[config.mk]
export PLATFORM = ihp-sg13g2
export DESIGN_NAME = ram_word_display_flat
export DESIGN_NICKNAME = d
export VERILOG_FILES = /design/src/rtl/ram_word_display_if.sv /design/src/rtl/ram_word_display.sv /design/src/flat_wrapper.sv
export SDC_FILE = /design/constraint.sdc
export NUM_CORES = 1
export LEC_CHECK = 0
export ABC_AREA = 1
export CAP_MARGIN = 15
export CORE_MARGIN = 22
export CORE_UTILIZATION = 30
export CTS_CLUSTER_SIZE = 5
export DETAILED_ROUTE_END_ITERATION = 12
export DONT_BUFFER_PORTS = 1
export PLACE_DENSITY = 0.45
export SYNTH_ARGS = -nofsm -noshare
export SYNTH_HDL_FRONTEND = slang
export SYNTH_SLANG_ARGS = --single-unit
export TNS_END_PERCENT = 100
[constraint.sdc]
create_clock -name clk -period 3.8 [get_ports clk]
set_input_delay 0.57 -clock clk [delete_from_list [all_inputs] [get_ports clk]]
set_output_delay 0.57 -clock clk [all_outputs]
set_load 0.02 [all_outputs]
[src/rtl/ram_word_display_if.sv]
// rtl/ram_word_display_if.sv - word-select read port between the viewer and the data RAM
interface ram_word_display_if;
  logic [3:0]  mem_choose;
  logic [31:0] chosen_data;

  // Viewer side: drives the word select, receives the combinational read data
  modport master (output mem_choose, input chosen_data);

  // RAM side: observes the word select, returns the selected word
  modport slave (input mem_choose, output chosen_data);
endinterface

[src/rtl/ram_word_display.sv]
// rtl/ram_word_display.sv - debounced address stepping and 8-digit hex viewer for a RAM word
module ram_word_display #(
  parameter int SCAN_DIV   = 100000,
  parameter int DEB_CYCLES = 200000,
  parameter int AUTO_DIV   = 50000000
) (
  input  logic                  clk,
  input  logic                  rst,
  input  logic                  btn_inc,
  input  logic                  btn_dec,
  input  logic                  auto_en,
  input  logic                  freeze,
  ram_word_display_if.master    ram,
  output logic [7:0]            an,
  output logic [6:0]            seg
);

  localparam int DW = (DEB_CYCLES > 1) ? $clog2(DEB_CYCLES + 1) : 1;
  localparam int SW = $clog2(SCAN_DIV);
  localparam int AW = $clog2(AUTO_DIV);

  localparam logic [DW-1:0] DEB_LAST  = DW'(DEB_CYCLES - 1);
  localparam logic [SW-1:0] SCAN_LAST = SW'(SCAN_DIV - 1);
  localparam logic [AW-1:0] AUTO_LAST = AW'(AUTO_DIV - 1);

  // Index 0 is the increment button, index 1 the decrement button
  logic [1:0]         btn_raw;
  logic [1:0]         sync1;
  logic [1:0]         sync2;
  logic [1:0]         deb_lvl;
  logic [1:0][DW-1:0] deb_cnt;
  logic [1:0]         flip_up;
  logic [1:0]         armed;
  logic [1:0]         press;
  logic [1:0]         settle_cnt;
  logic               settled;

  logic [AW-1:0]      auto_cnt;
  logic               tick;
  logic               step_up;
  logic               step_dn;

  logic [3:0]         addr;
  logic [31:0]        word;
  logic [SW-1:0]      scan_cnt;
  logic [2:0]         digit;
  logic [3:0]         nibble;

  assign btn_raw = {btn_dec, btn_inc};

  // Two-flop synchronisers for both raw buttons
  always_ff @(posedge clk) begin
    if (rst) begin
      sync1 <= 2'b00;
      sync2 <= 2'b00;
    end else begin
      sync1 <= btn_raw;
      sync2 <= sync1;
    end
  end

  // Counts the two edges after reset until sync2 reflects the real button level
  always_ff @(posedge clk) begin
    if (rst) begin
      settle_cnt <= 2'd0;
    end else if (!settled) begin
      settle_cnt <= settle_cnt + 2'd1;
    end
  end

  assign settled = (settle_cnt == 2'd2);

  // Debounce: count while synced level disagrees, flip the accepted level on reaching the limit
  always_ff @(posedge clk) begin
    if (rst) begin
      deb_lvl <= 2'b00;
      deb_cnt <= '0;
      armed   <= 2'b00;
    end else begin
      for (int i = 0; i < 2; i++) begin
        if (sync2[i] != deb_lvl[i]) begin
          if (deb_cnt[i] == DEB_LAST) begin
            deb_lvl[i] <= sync2[i];
            deb_cnt[i] <= '0;
          end else begin
            deb_cnt[i] <= deb_cnt[i] + 1'b1;
          end
        end else begin
          deb_cnt[i] <= '0;
        end
        // A button only becomes live once it has been seen released after reset,
        // so a press held through reset never yields an event.
        if (settled && !sync2[i]) begin
          armed[i] <= 1'b1;
        end
      end
    end
  end

  // Press pulse is the cycle in which the accepted level is about to go 0->1
  always_comb begin
    flip_up = 2'b00;
    press   = 2'b00;
    for (int i = 0; i < 2; i++) begin
      flip_up[i] = sync2[i] && !deb_lvl[i] && (deb_cnt[i] == DEB_LAST);
      press[i]   = flip_up[i] && armed[i];
    end
  end

  assign tick = auto_en && (auto_cnt == AUTO_LAST);

  // Auto-advance divider; held at zero when disabled and restarted by any press
  always_ff @(posedge clk) begin
    if (rst) begin
      auto_cnt <= '0;
    end else if (!auto_en || (press != 2'b00) || tick) begin
      auto_cnt <= '0;
    end else begin
      auto_cnt <= auto_cnt + 1'b1;
    end
  end

  assign step_up = press[0] || tick;
  assign step_dn = press[1];

  // Address register, stepped modulo 16; opposing requests cancel
  always_ff @(posedge clk) begin
    if (rst) begin
      addr <= 4'h0;
    end else if (step_up && !step_dn) begin
      addr <= addr + 4'h1;
    end else if (step_dn && !step_up) begin
      addr <= addr - 4'h1;
    end
  end

  assign ram.mem_choose = addr;

  // Word capture from the RAM port unless frozen
  always_ff @(posedge clk) begin
    if (rst) begin
      word <= 32'h0;
    end else if (!freeze) begin
      word <= ram.chosen_data;
    end
  end

  // Digit scan: each digit lit for SCAN_DIV cycles, index wraps 7 -> 0
  always_ff @(posedge clk) begin
    if (rst) begin
      scan_cnt <= '0;
      digit    <= 3'd0;
    end else if (scan_cnt == SCAN_LAST) begin
      scan_cnt <= '0;
      digit    <= digit + 3'd1;
    end else begin
      scan_cnt <= scan_cnt + 1'b1;
    end
  end

  assign an     = ~(8'b1 << digit);
  assign nibble = word[{digit, 2'b00} +: 4];

  // Hex-to-seven-segment decode, active-low {g,f,e,d,c,b,a}
  always_comb begin
    seg = 7'b1111111;
    case (nibble)
      4'h0: seg = 7'b1000000;
      4'h1: seg = 7'b1111001;
      4'h2: seg = 7'b0100100;
      4'h3: seg = 7'b0110000;
      4'h4: seg = 7'b0011001;
      4'h5: seg = 7'b0010010;
      4'h6: seg = 7'b0000010;
      4'h7: seg = 7'b1111000;
      4'h8: seg = 7'b0000000;
      4'h9: seg = 7'b0010000;
      4'hA: seg = 7'b0001000;
      4'hB: seg = 7'b0000011;
      4'hC: seg = 7'b1000110;
      4'hD: seg = 7'b0100001;
      4'hE: seg = 7'b0000110;
      4'hF: seg = 7'b0001110;
      default: seg = 7'b1111111;
    endcase
  end

endmodule

[src/flat_wrapper.sv]
// flat-port wrapper written by rule: the top's interface ports become plain ports
module ram_word_display_flat 
#(
  parameter int SCAN_DIV   = 100000,
  parameter int DEB_CYCLES = 200000,
  parameter int AUTO_DIV   = 50000000
)
  (clk, rst, btn_inc, btn_dec, auto_en, freeze, an, seg, ram_mem_choose, ram_chosen_data);
  ram_word_display_if ram_i ();
  input  logic clk;
  input  logic rst;
  input  logic btn_inc;
  input  logic btn_dec;
  input  logic auto_en;
  input  logic freeze;
  output logic [7:0] an;
  output logic [6:0] seg;
  output wire logic [$bits(ram_i.mem_choose)-1:0] ram_mem_choose;
  input wire logic [$bits(ram_i.chosen_data)-1:0] ram_chosen_data;
  assign ram_mem_choose = ram_i.mem_choose;
  assign ram_i.chosen_data = ram_chosen_data;
  ram_word_display #(.SCAN_DIV(SCAN_DIV), .DEB_CYCLES(DEB_CYCLES), .AUTO_DIV(AUTO_DIV)) u_core (.clk(clk), .rst(rst), .btn_inc(btn_inc), .btn_dec(btn_dec), .auto_en(auto_en), .freeze(freeze), .ram(ram_i), .an(an), .seg(seg));
endmodule
==> results of run 1 <==
[metrics by stage]
step	worst slack (ps)	hold WS, ps	instances	total power [µW]
floorplan	2000	246	862	1950
global placement	1710	252	859	1970
detailed placement	1660	249	859	1960
CTS	1260	236	908	3720
global route	1050	227	908	3810
finish	1280	254	908	3690
[state kept, by name, indices dropped and copies added, names as in the netlist]
| name | count |
|---|---|
| u_core.deb_cnt | 36 |
| u_core.word | 32 |
| u_core.auto_cnt | 26 |
| u_core.scan_cnt | 17 |
| u_core.ram.mem_choose | 4 |
| u_core.digit | 3 |
| u_core.armed | 2 |
| u_core.deb_lvl | 2 |
| u_core.settle_cnt | 2 |
| u_core.sync1 | 2 |
| u_core.sync2 | 2 |
[final cells by class]
class / instances / area [µm²] / share of cell area
tie cells: 128 / 929 / 0.0681
flip-flops and latches: 128 / 6270 / 0.460
clock buffers: 49 / 1500 / 0.110
repair buffers: 20 / 145 / 0.0106
multi-input cells: 468 / 4170 / 0.305
inverters: 115 / 626 / 0.0459
[per-layer routing]
metal   share of wire  global-route usage  routed length (µm)
Metal5              0                   0                   0
Metal3           0.44              0.0729                7850
Metal2           0.55               0.109                9980
Metal4         0.0089                   0                 160
[final timing paths]
kind / from / endpoint / slack (ps) / cells after the start
worst max-delay path: u_core.digit[0]$_SDFFE_PP0P_ / seg[1] / 1280 / 10
worst min-delay path: u_core.sync1[1]$_SDFF_PP0_ / u_core.sync2[1]$_SDFF_PP0_ / 250 / 1
worst max register to register: u_core.auto_cnt[0]$_SDFF_PP0_ / u_core.auto_cnt[21]$_SDFF_PP0_ / 1950 / 11
worst min register to register: u_core.sync1[1]$_SDFF_PP0_ / u_core.sync2[1]$_SDFF_PP0_ / 250 / 1
[cell families after synthesis]
group,Yosys count,share of synthesized area
simple gates,344,0.264
flops,128,0.558
xor+xnor,6,0.00775
buf+inv,138,0.0706
other cells,1,0.000646
compound gates,118,0.0986
[power groups by stage]
stage	clock network, µW	registers [µW]	logic (µW)
after floorplan	0	1880	66.8
after global routing	1840	1880	89.8
after CTS	1770	1880	76.1
after detailed placement	0	1890	75.8
final	1740	1870	76.4
after global placement	0	1890	75.7
[cell usage in the layout (no fill, tap or decap), types with 16 or more instances in the layout]
cell type	n
nand2_1	74
a21oi_1	59
nand3_1	16
buf_8	33
o21ai_1	46
buf_16	16
buf_1	20
nor2_1	108
dfrbpq_1	128
tiehi	128
nor3_1	82
inv_1	115
[worst reg2reg max path: cells and delay by family, from the launching register on]
family | cells | stage delay [ps]
and+or+nand+nor | 11 | 1510
DFF | 1 | 200
==> flow_summary.ini, run 1 <==
[detailed_routing]
drc_errors = 0
final_antenna_net_count = 0
detailroute.via_count = 4712
route.detailed.wl_per_inst_um = 19.8
drt_first_iter_violations = 130
route.final.wire_length_mm = 18.0
via_per_inst = 5.19
drt-pass1-iter-count = 4

[placement]
portBuffers = 0
instance_area_after_placement_um2 = 12100
gp_congestion = 0.460
place.detailed.hpwl_mm = 13.6

[timing]
timing.setup.tns_ps = 0
timing.fmax_ghz = 0.396
period_needed_ps = 2520
fin_skew_ps = 3.94
timing.final.setup_violations = 0
slew_violations = 0
finalHoldViolCount = 0
fanout_violations = 1
worst_slew_margin_rel = 0.886
period_share = 0.664
rsz0062_at_grt = no
transition_time_at_the_pin_with_the_least_slew_margin_ps = 285

[logic_synthesis]
post_syn_area_um2 = 11200
synth_area_leader_cell = dfrbpq_1
synth_top_cells_by_count = dfrbpq_1 (128), inv_1 (115), nor2_1 (108)
ys_seq_area_frac = 0.558
post_synth_inst_count = 735
synthDistinctLibCells = 28
synth.top_cells.by_area = dfrbpq_1 (56%), nor2_1 (7.0%), nor3_1 (6.6%)
syn_area_per_cell_um2 = 15.3
flops_latches_synth = 128
synth_warnings = 1
post-synth-top-count-cell = dfrbpq_1
synth.top_cell.area_share = 0.558
synth_flop_cell = dfrbpq_1

[global_routing]
grt_antenna_before_repair = 0
grt_start_max_net_pins = 65
grt_pass1_wl_mm = 29.1
gr-usage-all-layers = 0.0445
number_of_global_route_vias_before_repair = 4918
grt_overflow_total = 0

[outcome]
status = complete, but fails checks
violated_checks = fanout limit

[pwr]
share_comb_of_total_power = 0.021
intPower_uw = 3130
switching_fraction_of_total_power = 0.151
vdd_ir_drop_max_mv = 2.86
power.density_cell_area_nw_per_um2 = 270
power.share.sequential = 0.509
p_leak_uw = 1.53
power.net_switching_uw = 557
clkPwrFrac = 0.471

[cells_and_area]
design.final.nets = 948
fill_cells = 2427
postLayoutCellArea_um2 = 13600
drive_above_1_share = 0.0859
area_delta_synth_final_pct = 21.4
post-route-util = 0.366
number_of_diodes = 0

[worst_hold_path]
min_path_type = register to register

[worst_setup_path]
path_buf_inv = 3
cp_data_arrival_time_ps = 1950
critical_path_peak_fanout = 7
timing_worst_setup_path_type = register to output pin
critPathLaunchType = register
critical_path_cell_by_cell = inv_1, nor2_1, buf_1, a22oi_1, and3_1, a21oi_1, inv_1, nor2_1, a21oi_1, o21ai_1
critical-path-slowest-cell = o21ai_1
crit_path_max_incr_delay_ps = 230
worst_path_dominant_cell_family = compound AO/OA/AOI/OAI gates
worstSetupEndpointType = output pin
cp_data_required_time_ps = 3230

[floorplan]
num_tap_cells = 0
top_level_ports = 57
rows = 51
die_height_um = 238
fp.dieW_um = 238
fp.dieArea_um2 = 56400
core_area_um2 = 37300
floorplan.initialDensity = 0.301

[clock_network]
clk_pin_slew_worst_paths_ps = 20
cts_inserted_buffers = 49
post_cts_resize_count = 0
cts-htree-levels = 5
tritoncts_clock_tree = built
clockBufferDepth = 3
clock_latency_of_the_later_clocked_register_in_the_worst_skew_pair_ps = 370
clock_tree.root_cell = buf_8
cts_post_setup_buffers_inserted = 0
hold_buffers = 0
cts_sink_cnt = 128

[job]
max_cap_viol_count = 0
Note: power is estimated with default switching activity, not from simulation.
==> inputs of run 2 (changes only) <==
ABC_AREA = 0   (was 1)
PLACE_DENSITY = 0.46   (was 0.45)
clock period = 2.1 ns   (was 3.8 ns; I/O delays follow)
==> run 2 against run 1 <==
Effect of this change: utilization shrank 0.62 points; critical path depth shrank 4; wire length grew 2.3%; clock power grew 80%; worst hold slack lost 240 ps; the run still ends with fanout limit unresolved; register-to-register slack lost 1500 ps; via count shrank 5.2%; non-clock buffer count shrank 1.
==> flow_summary.ini, run 2 <==
[floorplan]
core_area_um2 = 38900
top_level_ports = 57
die_height_um = 242
num_tap_cells = 0
fp.dieArea_um2 = 58600
rows = 52
floorplan.initialDensity = 0.303
fp.dieW_um = 242

[global_routing]
metal4_layer_usage_reported_by_global_route = 0.000299
globalRoutemetal3Util = 0.0688
number_of_global_route_vias_before_repair = 4944
grt_start_max_net_pins = 65
grt_most_used_layer = Metal2
gr-usage-all-layers = 0.0442
gr-usage-metal2 = 0.113
grt_overflow_total = 0
grt_pass1_wl_mm = 30.5
grt_antenna_before_repair = 0

[worst_setup_path]
worst_reg_to_reg_path_cell_count = 7
critical-path-slowest-cell = o21ai_1
cp_data_required_time_ps = 1780
worst_path_dominant_cell_family = multiplexers
terminus_of_the_critical_flop_to_flop_path = u_core.auto_cnt[6]$_SDFF_PP0_
critPathLaunchType = register
critical_path_cell_by_cell = buf_8, mux4_1, mux2_1, nor2b_1, inv_1, o21ai_1
crit_path_max_incr_delay_ps = 250
path_buf_inv = 2
reg2reg_from = u_core.deb_cnt[18]$_SDFF_PP0_
cp_data_arrival_time_ps = 1650
worstSetupEndpointType = output pin
timing_worst_setup_path_type = register to output pin
r2r_slack_ps = 420
critical_path_peak_fanout = 7

[cells_and_area]
largest-register = u_core.deb_cnt
design.final.nets = 863
multi_input_area_um2 = 5030
postLayoutCellArea_um2 = 14000
number_of_diodes = 0
largest_register_ff_count = 36
drive_above_1_share = 0.0741
layout.cells.most_common_list = dfrbpq_1 (128), tiehi (128), nor2_1 (102)
ff_latch_area_um2 = 6270
area_delta_synth_final_pct = 18.7
fill_cells = 2480
reg_top3 = u_core.deb_cnt x36, u_core.word x32, u_core.auto_cnt x26
post-route-util = 0.360

[timing]
period_share = 0.936
timing.final.setup_violations = 0
slew_violations = 0
fanout_violations = 1
post-route-worst-setup-slack_ps = 134
fin_skew_ps = 13.6
transition_time_at_the_pin_with_the_least_slew_margin_ps = 368
worst_slew_margin_rel = 0.853
finalHoldViolCount = 0
timing.fmax_ghz = 0.509
period_needed_ps = 1970
rsz0062_at_grt = no
timing.setup.tns_ps = 0

[outcome]
violated_checks = fanout limit
status = complete, but fails checks

[detailed_routing]
via_per_inst = 5.43
final_antenna_net_count = 0
route.detailed.wl_per_inst_um = 22.4
detailroute.via_count = 4465
drc_errors = 0
drt_first_iter_violations = 124
drt-pass1-iter-count = 4
route.final.wire_length_mm = 18.4

[logic_synthesis]
flops_latches_synth = 128
synth_flop_cell = dfrbpq_1
synth_warnings = 1
post_synth_inst_count = 671
synth.top_cells.by_area = dfrbpq_1 (53%), nor2_1 (6.3%), xor2_1 (6.2%)
post-synth-top-count-cell = dfrbpq_1
post_syn_area_um2 = 11800
ys_seq_area_frac = 0.533
synth.top_cell.area_share = 0.533
syn_area_per_cell_um2 = 17.5
synthDistinctLibCells = 29
synth_top_cells_by_count = dfrbpq_1 (128), nor2_1 (102), nand2_1 (77)
synth_area_leader_cell = dfrbpq_1

[pwr]
vdd_ir_drop_max_mv = 5.93
power.density_cell_area_nw_per_um2 = 477
p_leak_uw = 1.62

[job]
max_cap_viol_count = 0

[clock_network]
cts_sink_cnt = 128
clk_pin_slew_worst_paths_ps = 20
clock_tree.root_cell = buf_8
tritoncts_clock_tree = built
clock_latency_of_the_later_clocked_register_in_the_worst_skew_pair_ps = 370
cts_post_setup_buffers_inserted = 0
cts-htree-levels = 5
clockBufferDepth = 3
cts_inserted_buffers = 49

[placement]
dp_worst_setup_slack_ps = 400
place.detailed.hpwl_mm = 13.6
instance_area_after_placement_um2 = 12400
portBuffers = 0
gp_congestion = 0.486

[worst_hold_path]
min_path_type = input pin to register
worst_hold_path.num_cells = 1
hold_path.startpoint = rst
min_to = u_core.sync1[1]$_SDFF_PP0_
## run 2: cell count changes after synthesis, moves of 12 or more
cell      before  now
o21ai_1       46    5
nor2b_2       12    0
a21oi_1       59   36
nand2b_1       0   44
xor2_1         1   50
xnor2_1        5   33
nor3_1        82    7
inv_1        115   14
## run 2: cell families after synthesis
kind of cell / share of synthesized area
buf+inv: 0.0408
other cells: 0.000616
simple gates: 0.245
xor+xnor: 0.102
flops: 0.533
compound gates: 0.0371
mux: 0.0413
## run 2: where the power goes
part           switching [µW]  internal (µW)  total [µW]
logic                    82.4           53.9         136
registers                25.5           3370        3400
clock network             881           2250        3140
## run 2: what timing repair did
| item | in CTS | in global routing |
|---|---|---|
| pin swaps | 1 | 0 |
| gates cloned | 0 | 0 |
| gates resized for setup | 2 | 4 |
| hold buffers | 0 | 1 |
| endpoints found under the hold margin | 0 | 1 |
| setup endpoints to repair | 3 | 6 |
## run 2: worst max path at each step
stage	startpoint	end	slack [ps]	cells after the start
2_1_floorplan	u_core.digit[0]$_SDFFE_PP0P_	seg[4]	480	7
3_3_place_gp	u_core.deb_cnt[10]$_SDFF_PP0_	u_core.auto_cnt[10]$_SDFF_PP0_	450	7
3_5_place_dp	u_core.digit[0]$_SDFFE_PP0P_	seg[1]	400	6
4_1_cts	u_core.digit[1]$_SDFFE_PP0P_	seg[1]	50	6
5_1_grt	u_core.digit[0]$_SDFFE_PP0P_	seg[0]	20	7
6_report	u_core.digit[0]$_SDFFE_PP0P_	seg[1]	130	6
## run 2: area by class of cell
class | count | area share
Tie cell | 128 | 0.0665
Timing Repair Buffer | 19 | 0.0122
Clock buffer | 49 | 0.108
Inverter | 14 | 0.00545
Multi-Input combinational cell | 485 | 0.360
Sequential cell | 128 | 0.449
## run 2: routing by layer
| metal | routed length (µm) | vias to the layer above |
|---|---|---|
| Metal1 | - | 2487 |
| Metal2 | 10300 | 1941 |
| Metal3 | 7970 | 37 |
| Metal4 | 166 | 0 |
| Metal5 | 0 | - |
## run 2: metrics by stage
| step | power [µW] | hold WS, ps | instances |
|---|---|---|---|
| after CTS | 6720 | 13.5 | 822 |
| final | 6670 | 19.4 | 823 |
| after detailed placement | 3550 | 266 | 773 |
| after floorplan | 3540 | 246 | 798 |
| after global placement | 3550 | 265 | 773 |
| after global routing | 6880 | 15.3 | 823 |
==> inputs of run 3 (changes only) <==
CORE_MARGIN = 20   (was 22)
==> run 3 against run 2 <==
Effect of this change: the flow still finishes with violations (fanout limit); wire length down 1.2%; utilization grew 0.68 points; combinational power about the same; critical endpoint is now seg[0]; worst hold slack improved by 4.7 ps; largest cell class unchanged; critical path depth is 1 higher; fmax hardly changed; die area fell by 3.3%; sequential share of layout area increased by 0.061 points; via count down 0.74%; final cell count did not move.
==> flow_summary.ini, run 3 (synthesis gave the netlist of run 2 again) <==
[clock_network]
hold_buffers = 0
clockBufferDepth = 3
tritoncts_clock_tree = built
cts_post_setup_buffers_inserted = 0
clock_latency_of_the_later_clocked_register_in_the_worst_skew_pair_ps = 370
clock_tree.root_cell = buf_8
cts-htree-levels = 5
cts_sink_cnt = 128
clk_pin_slew_worst_paths_ps = 20
cts_inserted_buffers = 49

[worst_setup_path]
critPathLaunchType = register
cp_data_arrival_time_ps = 1650
worstSetupEndpointType = output pin
timing_worst_setup_path_type = register to output pin
critical_path_cell_by_cell = buf_8, mux4_1, mux2_2, nor2b_1, o21ai_1, nand3_1, buf_2
cp_data_required_time_ps = 1780
worst_path_dominant_cell_family = multiplexers
critical-path-slowest-cell = dfrbpq_2
critical_path_peak_fanout = 8
path_buf_inv = 2
crit_path_max_incr_delay_ps = 250

[floorplan]
fp.dieW_um = 238
floorplan.initialDensity = 0.309
rows = 51
core_area_um2 = 38100
die_height_um = 238
top_level_ports = 57
fp.dieArea_um2 = 56700
num_tap_cells = 0

[cells_and_area]
area_delta_synth_final_pct = 18.6
drive_above_1_share = 0.0741
number_of_diodes = 0
reg_top3 = u_core.deb_cnt x36, u_core.word x32, u_core.auto_cnt x26
fill_cells = 2407
layout.cells.most_common_list = tiehi (128), dfrbpq_1 (126), nor2_1 (102)
post-route-util = 0.366
largest_register_ff_count = 36
largest-register = u_core.deb_cnt
design.final.nets = 863
mostFrequentLayoutCell = tiehi

[detailed_routing]
detailroute.via_count = 4432
drt-pass1-iter-count = 4
via_per_inst = 5.39
route.detailed.wl_per_inst_um = 22.1
drt_first_iter_violations = 199
drc_errors = 0
route.final.wire_length_mm = 18.2
final_antenna_net_count = 0

[placement]
place.detailed.hpwl_mm = 13.2
portBuffers = 0
gp_congestion = 0.506

[worst_hold_path]
min_path_type = input pin to register

[timing]
timing.setup.tns_ps = 0
rsz0062_at_grt = no
fanout_violations = 1
period_share = 0.935
timing.final.setup_violations = 0
transition_time_at_the_pin_with_the_least_slew_margin_ps = 395
period_needed_ps = 1960
timing.fmax_ghz = 0.509
slew_violations = 0
worst_slew_margin_rel = 0.842
finalHoldViolCount = 0
fin_skew_ps = 4.23

[pwr]
vdd_ir_drop_max_mv = 6.61
power.density_cell_area_nw_per_um2 = 477
p_leak_uw = 1.58

[global_routing]
number_of_global_route_vias_before_repair = 4756
grt_overflow_total = 0
grt_antenna_before_repair = 0
grt_start_max_net_pins = 65
gr-usage-all-layers = 0.0444
grt_pass1_wl_mm = 29.6

[outcome]
violated_checks = fanout limit
status = complete, but fails checks

[job]
max_cap_viol_count = 0
run 3: cell count changes in the layout (fill, tap and decap cells not counted), sizes merged:
cell,before,now
buf,67,68
dlygate4sd3,1,0
run 3: area by class of cell:
class / instances / area, µm² / share of cell area
Clock buffer: 49 / 1500 / 0.108
Inverter: 14 / 76.2 / 0.00546
Multi-Input combinational cell: 485 / 5020 / 0.360
Sequential cell: 128 / 6270 / 0.449
Tie cell: 128 / 929 / 0.0665
Timing Repair Buffer: 19 / 160 / 0.0114
run 3: routing by layer:
| metal | vias to the layer above | global-route usage | wire, µm |
|---|---|---|---|
| Metal5 | - | 0 | 0 |
| Metal4 | 0 | 0 | 190 |
| Metal3 | 20 | 0.0717 | 8010 |
| Metal2 | 1920 | 0.110 | 9970 |
| Metal1 | 2492 | - | - |
run 3: power by group:
group          switching, µW  internal (µW)
Sequential              23.3           3370
Clock                    872           2250
Combinational           82.0           52.9
Total                    977           5680
run 3: worst paths after layout:
kind                                      start                             to  slack, ps  cells after the start
setup / recovery   u_core.digit[0]$_SDFFE_PP0P_                         seg[0]        140                      7
hold / removal                              rst  u_core.scan_cnt[4]$_SDFF_PP0_         20                      1
setup reg to reg  u_core.deb_cnt[19]$_SDFF_PP0_  u_core.auto_cnt[1]$_SDFF_PP0_        460                      7
hold reg to reg      u_core.sync1[1]$_SDFF_PP0_     u_core.sync2[1]$_SDFF_PP0_        270                      1
run 3: worst reg2reg max path, delay by kind of cell, from the launching register on:
kind / cells / stage delay [ps]
buf+inv: 1 / 210
flops: 1 / 220
simple gates: 6 / 1090
run 3: what timing repair did:
action / in CTS / in global routing
pin swaps: 0 / 0
resized for setup: 2 / 3
setup endpoints to repair: 7 / 6
run 3: metrics by stage:
step           area (µm²)  hold slack (ps)  power [µW]  worst slack [ps]  std cells
6_report            14000             24.1        6660               136        823
5_1_grt             14000            0.796        6870              16.0        823
4_1_cts             14000             14.6        6720              16.5        823
3_5_place_dp        12400              259        3550               281        774
3_3_place_gp        12400              259        3550               350        774
2_1_floorplan       12700              246        3540               475        798
